<file path="config.mk">
export PLATFORM = asap7
export DESIGN_NAME = pc_sequencer_flat
export DESIGN_NICKNAME = d
export VERILOG_FILES = /design/src/rtl/pc_pkg.sv /design/src/rtl/pc_sequencer_if.sv /design/src/rtl/pc_next_mux.sv /design/src/rtl/pc_sequencer.sv /design/src/flat_wrapper.sv
export SDC_FILE = /design/constraint.sdc
export NUM_CORES = 1
export LEC_CHECK = 0
export BUFFER_PORTS_ARGS = -buffer_cell BUFx2_ASAP7_75t_R
export CAP_MARGIN = 20
export CELL_PAD_IN_SITES_DETAIL_PLACEMENT = 0
export CELL_PAD_IN_SITES_GLOBAL_PLACEMENT = 2
export CORE_ASPECT_RATIO = 1.75
export CORE_MARGIN = 1
export CORE_UTILIZATION = 29
export CORNER = TC
export CTS_CLUSTER_DIAMETER = 5
export DETAILED_ROUTE_END_ITERATION = 10
export GPL_TIMING_DRIVEN = 0
export PLACE_DENSITY_LB_ADDON = 0.3
export SYNTH_ARGS = -nofsm -noshare
export SYNTH_HDL_FRONTEND = slang
export SYNTH_SLANG_ARGS = --single-unit
</file>
<file path="constraint.sdc">
# times in ps, capacitances in fF
create_clock -name clk -period 340 [get_ports clk]
set_input_delay 34 -clock clk [delete_from_list [all_inputs] [get_ports clk]]
set_output_delay 34 -clock clk [all_outputs]
set_load 2 [all_outputs]
</file>
<file path="src/rtl/pc_pkg.sv">
// pc_pkg: shared types and constants for the program-counter sequencer.
//   pc_state_e       : sequencer FSM states (BOOT, RUN, HALT)
//   PC_W             : PC / instruction / counter width
//   PC_STEP          : sequential fetch increment
//   PC_RESET_DEFAULT : default program entry point
//   PC_HALT_INS      : default halting instruction (ecall)
//   COUNT_MAX        : saturation value of the fetch counter
//   word_align()     : clears the byte-offset bits of an address
package pc_pkg;

   localparam int unsigned PC_W = 32;

   localparam logic [PC_W-1:0] PC_STEP          = PC_W'(4);
   localparam logic [PC_W-1:0] PC_RESET_DEFAULT = 32'h0000_0028;
   localparam logic [PC_W-1:0] PC_HALT_INS      = 32'h0000_0073;
   localparam logic [PC_W-1:0] COUNT_MAX        = '1;

   typedef enum logic [1:0] {
      ST_BOOT = 2'd0,
      ST_RUN  = 2'd1,
      ST_HALT = 2'd2
   } pc_state_e;

   // Force an address onto a 4-byte instruction boundary.
   function automatic logic [PC_W-1:0] word_align(input logic [PC_W-1:0] addr);
      return {addr[PC_W-1:2], 2'b00};
   endfunction

endpackage

</file>
<file path="src/rtl/pc_sequencer_if.sv">
// pc_sequencer_if: fetch-side bundle between the PC sequencer and its environment.
//   stall, redirect, target, ins          : environment -> sequencer
//   PCin, fetch_valid, halted, misaligned,
//   fetch_count                           : sequencer -> environment
// master = environment (yIF / branch unit / harness), slave = sequencer.
interface pc_sequencer_if;
   import pc_pkg::*;

   logic            stall;
   logic            redirect;
   logic [PC_W-1:0] target;
   logic [PC_W-1:0] ins;
   logic [PC_W-1:0] PCin;
   logic            fetch_valid;
   logic            halted;
   logic            misaligned;
   logic [PC_W-1:0] fetch_count;

   modport master (
      output stall, redirect, target, ins,
      input  PCin, fetch_valid, halted, misaligned, fetch_count
   );

   modport slave (
      input  stall, redirect, target, ins,
      output PCin, fetch_valid, halted, misaligned, fetch_count
   );

endinterface

</file>
<file path="src/rtl/pc_next_mux.sv">
// pc_next_mux: combinational next-PC select.
//   state     : current sequencer state
//   pc        : current PC
//   stall     : hold request from downstream
//   redirect  : take target as the next PC
//   halt_hit  : accepted fetch is the halting instruction
//   target    : redirect address (byte offset bits discarded)
//   pc_next_c : selected next PC
module pc_next_mux
   import pc_pkg::*;
(
   input  pc_state_e       state,
   input  logic [PC_W-1:0] pc,
   input  logic            stall,
   input  logic            redirect,
   input  logic            halt_hit,
   input  logic [PC_W-1:0] target,
   output logic [PC_W-1:0] pc_next_c
);

   // Priority: not running > redirect > stall/halt hold > sequential step.
   // A halting fetch holds so PCin stays frozen on the halt instruction.
   always_comb begin
      pc_next_c = pc;
      if (state != ST_RUN) begin
         pc_next_c = pc;
      end else if (redirect) begin
         pc_next_c = word_align(target);
      end else if (stall || halt_hit) begin
         pc_next_c = pc;
      end else begin
         pc_next_c = pc + PC_STEP;
      end
   end

endmodule

</file>
<file path="src/rtl/pc_sequencer.sv">
// pc_sequencer: architectural PC stage feeding the instruction-fetch unit.
//   clk   : clock, all state on posedge
//   reset : synchronous active-high reset
//   bus   : pc_sequencer_if.slave
//             in : stall, redirect, target, ins
//             out: PCin (registered), fetch_valid (decoded from state),
//                  halted, misaligned (sticky), fetch_count (saturating)
// Parameters:
//   RESET_PC    : PC loaded on reset
//   HALT_INS    : instruction word that stops fetch
//   COUNT_RESET : fetch counter value loaded on reset (normally zero)
module pc_sequencer
   import pc_pkg::*;
#(
   parameter logic [PC_W-1:0] RESET_PC    = PC_RESET_DEFAULT,
   parameter logic [PC_W-1:0] HALT_INS    = PC_HALT_INS,
   parameter logic [PC_W-1:0] COUNT_RESET = '0
) (
   input  logic           clk,
   input  logic           reset,
   pc_sequencer_if.slave  bus
);

   pc_state_e       state_q, state_d;
   logic [PC_W-1:0] pc_q, pc_d;
   logic            halted_q, halted_d;
   logic            misaligned_q, misaligned_d;
   logic [PC_W-1:0] count_q, count_d;

   logic            fetch_valid_c;
   logic            accept_c;
   logic            halt_hit_c;

   pc_next_mux u_next (
      .state     (state_q),
      .pc        (pc_q),
      .stall     (bus.stall),
      .redirect  (bus.redirect),
      .halt_hit  (halt_hit_c),
      .target    (bus.target),
      .pc_next_c (pc_d)
   );

   // State register and datapath flops.
   always_ff @(posedge clk) begin
      if (reset) begin
         state_q      <= ST_BOOT;
         pc_q         <= RESET_PC;
         halted_q     <= 1'b0;
         misaligned_q <= 1'b0;
         count_q      <= COUNT_RESET;
      end else begin
         state_q      <= state_d;
         pc_q         <= pc_d;
         halted_q     <= halted_d;
         misaligned_q <= misaligned_d;
         count_q      <= count_d;
      end
   end

   // Next-state, sticky flag and counter update.
   always_comb begin
      state_d       = state_q;
      halted_d      = halted_q;
      misaligned_d  = misaligned_q;
      count_d       = count_q;

      fetch_valid_c = (state_q == ST_RUN);
      // A redirect squashes the fetch in its cycle, including a halt word.
      accept_c      = fetch_valid_c && !bus.stall && !bus.redirect;
      halt_hit_c    = accept_c && (bus.ins == HALT_INS);

      unique case (state_q)
         ST_BOOT: state_d = ST_RUN;
         ST_RUN: begin
            if (halt_hit_c) begin
               state_d  = ST_HALT;
               halted_d = 1'b1;
            end
         end
         ST_HALT: state_d = ST_HALT;
         default: state_d = ST_BOOT;
      endcase

      if (fetch_valid_c && bus.redirect && (bus.target[1:0] != 2'b00)) begin
         misaligned_d = 1'b1;
      end

      if (accept_c && (count_q != COUNT_MAX)) begin
         count_d = count_q + PC_W'(1);
      end
   end

   assign bus.PCin        = pc_q;
   assign bus.fetch_valid = fetch_valid_c;
   assign bus.halted      = halted_q;
   assign bus.misaligned  = misaligned_q;
   assign bus.fetch_count = count_q;

endmodule

</file>
<file path="src/flat_wrapper.sv">
// flat-port wrapper written by rule: the top's interface ports become plain ports
module pc_sequencer_flat import pc_pkg::*;
#(
   parameter logic [PC_W-1:0] RESET_PC    = PC_RESET_DEFAULT,
   parameter logic [PC_W-1:0] HALT_INS    = PC_HALT_INS,
   parameter logic [PC_W-1:0] COUNT_RESET = '0
)
  (clk, reset, bus_stall, bus_redirect, bus_target, bus_ins, bus_PCin, bus_fetch_valid, bus_halted, bus_misaligned, bus_fetch_count);
  pc_sequencer_if bus_i ();
  input  logic clk;
  input  logic reset;
  input wire logic [$bits(bus_i.stall)-1:0] bus_stall;
  input wire logic [$bits(bus_i.redirect)-1:0] bus_redirect;
  input wire logic [$bits(bus_i.target)-1:0] bus_target;
  input wire logic [$bits(bus_i.ins)-1:0] bus_ins;
  output wire logic [$bits(bus_i.PCin)-1:0] bus_PCin;
  output wire logic [$bits(bus_i.fetch_valid)-1:0] bus_fetch_valid;
  output wire logic [$bits(bus_i.halted)-1:0] bus_halted;
  output wire logic [$bits(bus_i.misaligned)-1:0] bus_misaligned;
  output wire logic [$bits(bus_i.fetch_count)-1:0] bus_fetch_count;
  assign bus_i.stall = bus_stall;
  assign bus_i.redirect = bus_redirect;
  assign bus_i.target = bus_target;
  assign bus_i.ins = bus_ins;
  assign bus_PCin = bus_i.PCin;
  assign bus_fetch_valid = bus_i.fetch_valid;
  assign bus_halted = bus_i.halted;
  assign bus_misaligned = bus_i.misaligned;
  assign bus_fetch_count = bus_i.fetch_count;
  pc_sequencer #(.RESET_PC(RESET_PC), .HALT_INS(HALT_INS), .COUNT_RESET(COUNT_RESET)) u_core (.clk(clk), .reset(reset), .bus(bus_i));
endmodule
</file>
==> impl_metrics.toml, run 1 <==
[status]
status = "finished, final reports clean"

[clocking]
tritoncts = "built"
clk_root_buffer_cell = "BUFx4"
cts_buffers = 9
clockBufferDepth = 2
clock-sinks = 66
insertion_delay_ps = 64
cts.htree.levels = 3
path_clk_slew_ps = 27

[setup_path]
worstRegToRegCells = 6
crit_start = "u_core.bus.fetch_count[17]$_SDFFE_PP0P_"
critical_path.slowest_cell = "DFFHQNx1"
critPathLaunchType = "flip-flop"
worst_path_largest_cell_delay_ps = 66
crit_type = "flip-flop to flip-flop"
worstPathCellList = "OR3x1, OR5x1, OR5x2, OR4x2, OR3x1, AOI21x1"
crit_path_max_fanout = 6
r2r-start = "u_core.bus.fetch_count[17]$_SDFFE_PP0P_"
endpoint_kind = "flip-flop"
worst_reg_to_reg_setup_slack_ps = 2
worst-endpoint-arrival_ps = 388
timing.rr.end = "u_core.bus.fetch_count[31]$_SDFFE_PP0P_"
cp.required_ps = 390
crit_top_cell = "OR3x1"

[hold_path]
min_path_type = "input port to flip-flop"
worst_hold_path.num_cells = 3
whs_endpoint = "u_core.bus.PCin[31]$_SDFFE_PP0P_"
min-delay-start = "reset"

[synthesis]
post_synth_instance_area_um2 = 59.88
synth-simple-area-share_pct = 28.73
netlist_top_cells_count = "INVx1 (85), DFFHQNx1 (66), AO21x1 (31), BUFx2 (31), OR3x1 (28)"
synth_compound_gate_area_share_pct = 25.57
async_flop_share_pct = 0
main_combinational_cell_family_by_area_after_synthesis = "simple AND/OR/NAND/NOR gates"
synth_area_per_cell_um2 = 0.1183
synth-seq-cells = 66
synth_area_leader_cell = "DFFHQNx1"
syn-instance-count = 506
synth_ff_type = "DFFHQNx1"
post_synth_num_cell_types = 37
synth_xor_area_share_pct = 3.506
netlist_top_cells_area = "DFFHQNx1 (32%), INVx1 (6.2%), AO21x1 (4.5%)"
synth_sequential_area_ratio_pct = 32.14
yosys.area.top_type_share_pct = 32.14
synth-adder-area-share_pct = 0
synth.most_common_cell = "INVx1"
yosys_warnings = 1

[timing]
report.final.setup_viol = 0
fin_worst_skew_ps = 4.321
min_period_ps = 337.9
max_clock_freq_mhz = 2960
max_slew.worst_pin.slew_ps = 91.44
hold_viol = 0
layout_worst_path_cycle_share_pct = 99.37
maxSlewViolCount = 0
final.setup.tns_ps = 0
rsz0062_at_grt = "true"
maxSlewHeadroom_pct = 71.43

[grt]
grt_start_max_net_pins = 17
global_route_wire_length_before_repair_um = 2803
first_global_vias = 5327
grt_util_all_layers_pct = 8.317
grt-ovfl-total = 0

[flow_run]
maxCapViolCount = 0

[placement]
dpl.cell_count = 777
port-buffer-count = 130
gp_congestion = 0.5393
detailed_place_hpwl_um = 1440

[floorplan]
dieWidth_um = 12.86
die_height_um = 21.01
rows = 70
initial_core_util_pct = 29.34
design.die.area_um2 = 270.2
floorplan.io_pins = 135
core_area_um2 = 204.1

[drt]
detail-route-antenna-nets = 0
post_drt_via_cell_ratio = 6.538
number_of_violations_reported_at_the_end_of_detailed_routing_iteration_0 = 69
wl_per_cell_um = 2.258
1st_pass_router_iterations = 4
totalWireLength_um = 1849
detailroute.via_count = 5355
drt_drc_violations_left = 0

[pwr]
power.ir.vdd_worst_v = 0.003285
cell_area_power_density_mw_per_mm2 = 7086
cellLeakagePower_nw = 70.46
design_power_total_uw = 554.0

[finish]
final_nets = 742
postLayoutCoreUtil_pct = 38.30
drive_gt1_share_pct = 42.86
flow.area_growth_from_synthesis_pct = 30.56
diodes = 0
final_cells = 819
-- worst max-delay path by stage --
| stage | end | slack [ps] | cells after the start |
|---|---|---|---|
| finish | u_core.bus.fetch_count[31]$_SDFFE_PP0P_ | 2 | 6 |
| global route | u_core.bus.fetch_count[31]$_SDFFE_PP0P_ | -6 | 6 |
| CTS | u_core.bus.fetch_count[31]$_SDFFE_PP0P_ | -0.9 | 6 |
| detailed placement | u_core.bus.fetch_count[31]$_SDFFE_PP0P_ | -28 | 6 |
| global placement | u_core.bus.fetch_count[31]$_SDFFE_PP0P_ | -28 | 6 |
| floorplan | u_core.bus.fetch_count[31]$_SDFFE_PP0P_ | -9 | 6 |
-- through the flow --
step	area (um^2)	hold WS (ps)	setup slack, ps
after floorplan	59.92	41.68	-8.768
after global placement	73.48	54.21	-28.07
after detailed placement	73.48	54.59	-27.73
after CTS	77.19	0.05615	-0.8655
after global routing	78.18	2.857	-5.738
final	78.18	5.447	2.142
-- cells in the final DEF (no fill, tap or decap), types with 13 or more instances in the layout --
| master | n |
|---|---|
| BUFx2 | 164 |
| INVx1 | 85 |
| DFFHQNx1 | 66 |
| AO21x1 | 31 |
| NOR2x1 | 27 |
| AND2x2 | 26 |
| OR3x1 | 26 |
| BUFx3 | 22 |
| OR4x1 | 21 |
| OA21x2 | 20 |
| AND3x1 | 18 |
| AOI21x1 | 16 |
| AO32x1 | 16 |
| NAND2x1 | 13 |
-- layout make-up --
| cell class | count | area (um^2) |
|---|---|---|
| buffer | 30 | 2.187 |
| clock buffer | 12 | 1.764 |
| clock inverter | 4 | 0.6415 |
| fill | 1108 | 125.9 |
| inverter | 85 | 3.718 |
| multi-input combinational | 323 | 34.64 |
| sequential | 66 | 19.25 |
| tap | 140 | 4.082 |
| tie | 2 | 0.08748 |
| timing repair buffer | 157 | 11.81 |
-- worst max-delay path, delay by kind of cell, from the launching register on --
kind | cells | cell delay, ps
simple gates | 5 | 246
compound gates | 1 | 12
flops | 1 | 66
-- flip-flops by register name (all words and copies together), names as in the netlist --
| register | cells |
|---|---|
| u_core.bus.fetch_count | 32 |
| u_core.bus.PCin | 30 |
| u_core.state_q | 2 |
| u_core.bus.halted | 1 |
| u_core.bus.misaligned | 1 |
-- routing by layer --
metal | up-vias | routed length [um] | global-route usage (%)
M7 | - | 0 | 0
M6 | 0 | 0 | 0
M5 | 0 | 84 | 2.686
M4 | 84 | 132 | 2.412
M3 | 295 | 1019 | 19.37
M2 | 2865 | 613 | 15.42
M1 | 2111 | - | -
-- what timing repair did --
| action | 4_1_cts | 5_1_grt |
|---|---|---|
| pin swaps | 6 | 4 |
| endpoints found under the setup margin | 14 | 10 |
| gates cloned | 0 | 0 |
| hold buffers | 3 | 1 |
| gates resized for setup | 1 | 2 |
| endpoints found under the hold margin | 3 | 1 |
| setup buffers | 13 | 10 |
-- power by group --
part           switching [mW]  leakage, nW  internal, mW
Clock                   0.100         2.96         0.109
Combinational          0.0505         52.9        0.0472
Sequential            0.00839         14.6         0.238
-- cells by family (layout without fill, tap and decap cells) --
family,count (synthesis),count (layout)
simple gates,179,179
compound gates,131,131
buf+inv,116,288
flops,66,66
xor+xnor,13,13
other cells,1,2
(Power assumes the default switching activity.)
==> run 2: changes to the inputs <==
--- a/config.mk
+++ b/config.mk
@@ -18,4 +18,5 @@
 export GPL_TIMING_DRIVEN = 0
 export PLACE_DENSITY_LB_ADDON = 0.3
+export SLEW_MARGIN = 40
 export SYNTH_ARGS = -nofsm -noshare
 export SYNTH_HDL_FRONTEND = slang
==> constraint.sdc (replaced) <==
# times in ps, capacitances in fF
create_clock -name clk -period 340 [get_ports clk]
set_input_delay 68 -clock clk [delete_from_list [all_inputs] [get_ports clk]]
set_output_delay 68 -clock clk [all_outputs]
set_load 2 [all_outputs]
==> run 2 against run 1 <==
Non-clock buffer count decreased by 4. Combinational power decreased by 0.6%. Power decreased by 0.11%. Global-route usage unchanged. Core utilization decreased by 0.14 points. Count of clock-buffer cells in the layout unchanged. Sequential power about the same. Flip-flop and latch count unchanged. Critical path depth unchanged. First-iteration DRC count increased by 20%. Wire length about the same. Critical path type unchanged.
==> impl_metrics.toml, run 2 (synthesis results as in run 1) <==
[setup_path]
worst_path_largest_cell_delay_ps = 66
cp.required_ps = 391
endpoint_kind = "flip-flop"
critPathLaunchType = "flip-flop"
crit_top_cell = "OR3x1"
worst-endpoint-arrival_ps = 388
crit_type = "flip-flop to flip-flop"
crit_path_max_fanout = 6
worstPathCellList = "OR3x1, OR5x1, OR5x2, OR4x2, OR3x1, AOI21x1"
critical_path.slowest_cell = "DFFHQNx1"

[timing]
max_slew.worst_pin.slew_ps = 89.75
min_period_ps = 337.8
report.final.setup_viol = 0
final.setup.tns_ps = 0
hold_viol = 0
layout_worst_path_cycle_share_pct = 99.35
maxSlewViolCount = 0
maxSlewHeadroom_pct = 71.95
fin_worst_skew_ps = 4.341
rsz0062_at_grt = "true"
finalWorstSetupSlack_ps = 2.220
max_clock_freq_mhz = 2961

[drt]
drt_drc_violations_left = 0
detail-route-antenna-nets = 0
totalWireLength_um = 1850
wl_per_cell_um = 2.270
post_drt_via_cell_ratio = 6.572
detailroute.via_count = 5356
1st_pass_router_iterations = 3
number_of_violations_reported_at_the_end_of_detailed_routing_iteration_0 = 83

[pwr]
cellLeakagePower_nw = 70.19
cell_area_power_density_mw_per_mm2 = 7105
power.ir.vdd_worst_v = 0.003286

[finish]
mostFrequentLayoutCells = "BUFx2 (160), INVx1 (85), DFFHQNx1 (66)"
flow.area_growth_from_synthesis_pct = 30.07
multiInputGateArea_um2 = 34.64
largest_reg_flops = 32
diodes = 0
final_nets = 738
fill_cells = 1106
layout.cells.most_common = "BUFx2"
postLayoutCoreUtil_pct = 38.16
drive_gt1_share_pct = 42.52
final_design_area_no_fill_um2 = 77.89
area.sequential_um2 = 19.25

[floorplan]
design.die.area_um2 = 270.2
initial_core_util_pct = 29.34
rows = 70
core_area_um2 = 204.1
floorplan.io_pins = 135
dieWidth_um = 12.86
die_height_um = 21.01

[grt]
grt-ovfl-total = 0
grt_start_max_net_pins = 17
grt_util_all_layers_pct = 8.317
first_global_vias = 5311
global_route_wire_length_before_repair_um = 2802

[placement]
port-buffer-count = 130
detailed_place_hpwl_um = 1440
dp_worst_setup_slack_ps = -58.86
detailed_place.area_um2 = 73.48
gp_congestion = 0.5393

[clocking]
path_clk_slew_ps = 25
clk_root_buffer_cell = "BUFx4"
clock-sinks = 66
clockBufferDepth = 2
tritoncts = "built"
cts_buffers = 9
hold_buf_cts = 0
insertion_delay_ps = 64
cts.htree.levels = 3

[status]
status = "finished, final reports clean"

[hold_path]
min_path_type = "input port to flip-flop"

[flow_run]
maxCapViolCount = 0
==> run 2: power breakdown <==
| part | switching (mW) | leakage [nW] | internal [mW] | total [mW] |
|---|---|---|---|---|
| clock network | 0.100 | 2.96 | 0.109 | 0.210 |
| registers | 0.00841 | 14.6 | 0.238 | 0.247 |
| logic | 0.0505 | 52.6 | 0.0466 | 0.0971 |
==> run 2: worst max-delay path, delay by kind of cell, from the launching register on <==
family	cells	cell delay, ps
compound gates	1	12
flops	1	66
simple gates	5	246
==> run 2: metrics by stage <==
stage,instances,hold WS (ps),total power [mW]
after floorplan,507,52.16,0.3160
final,815,25.92,0.5534
after CTS,805,24.05,0.5537
after global placement,777,54.21,0.3492
after global routing,815,23.20,0.5686
after detailed placement,777,54.59,0.3498
==> run 2: final cells by class <==
cell class | instances | area share, %
Buffer | 30 | 2.808
Clock buffer | 12 | 2.265
Tap cell | 140 | 5.241
Sequential cell | 66 | 24.71
Inverter | 85 | 4.773
Tie cell | 2 | 0.1123
Multi-Input combinational cell | 323 | 44.48
Clock inverter | 4 | 0.8237
Timing Repair Buffer | 153 | 14.79
==> run 2: path summary, 6_finish.rpt <==
path / from / end / slack [ps] / cells after the start
worst max-delay path: u_core.bus.fetch_count[17]$_SDFFE_PP0P_ / u_core.bus.fetch_count[31]$_SDFFE_PP0P_ / 2 / 6
worst min-delay path: bus_target[19] / u_core.bus.PCin[19]$_SDFFE_PP0P_ / 26 / 3
worst max register to register: u_core.bus.fetch_count[17]$_SDFFE_PP0P_ / u_core.bus.fetch_count[31]$_SDFFE_PP0P_ / 2 / 6
worst min register to register: u_core.bus.halted$_SDFFE_PP0P_ / u_core.bus.halted$_SDFFE_PP0P_ / 54 / 1
==> run 2: what timing repair did <==
item | in CTS | in global routing
cloned | 0 | 0
setup buffers | 13 | 10
endpoints found under the setup margin | 14 | 10
pin swaps | 6 | 4
gates resized for setup | 1 | 2
==> run 2: layer usage <==
metal	track usage, %	up-vias	part of all wire (%)	routed length [um]
M1	-	2103	-	-
M2	15.46	2877	33	614
M3	19.30	292	55	1020
M4	2.368	84	6.9	127
M5	2.776	0	4.8	88
M6	0	0	0	0
M7	0	-	0	0
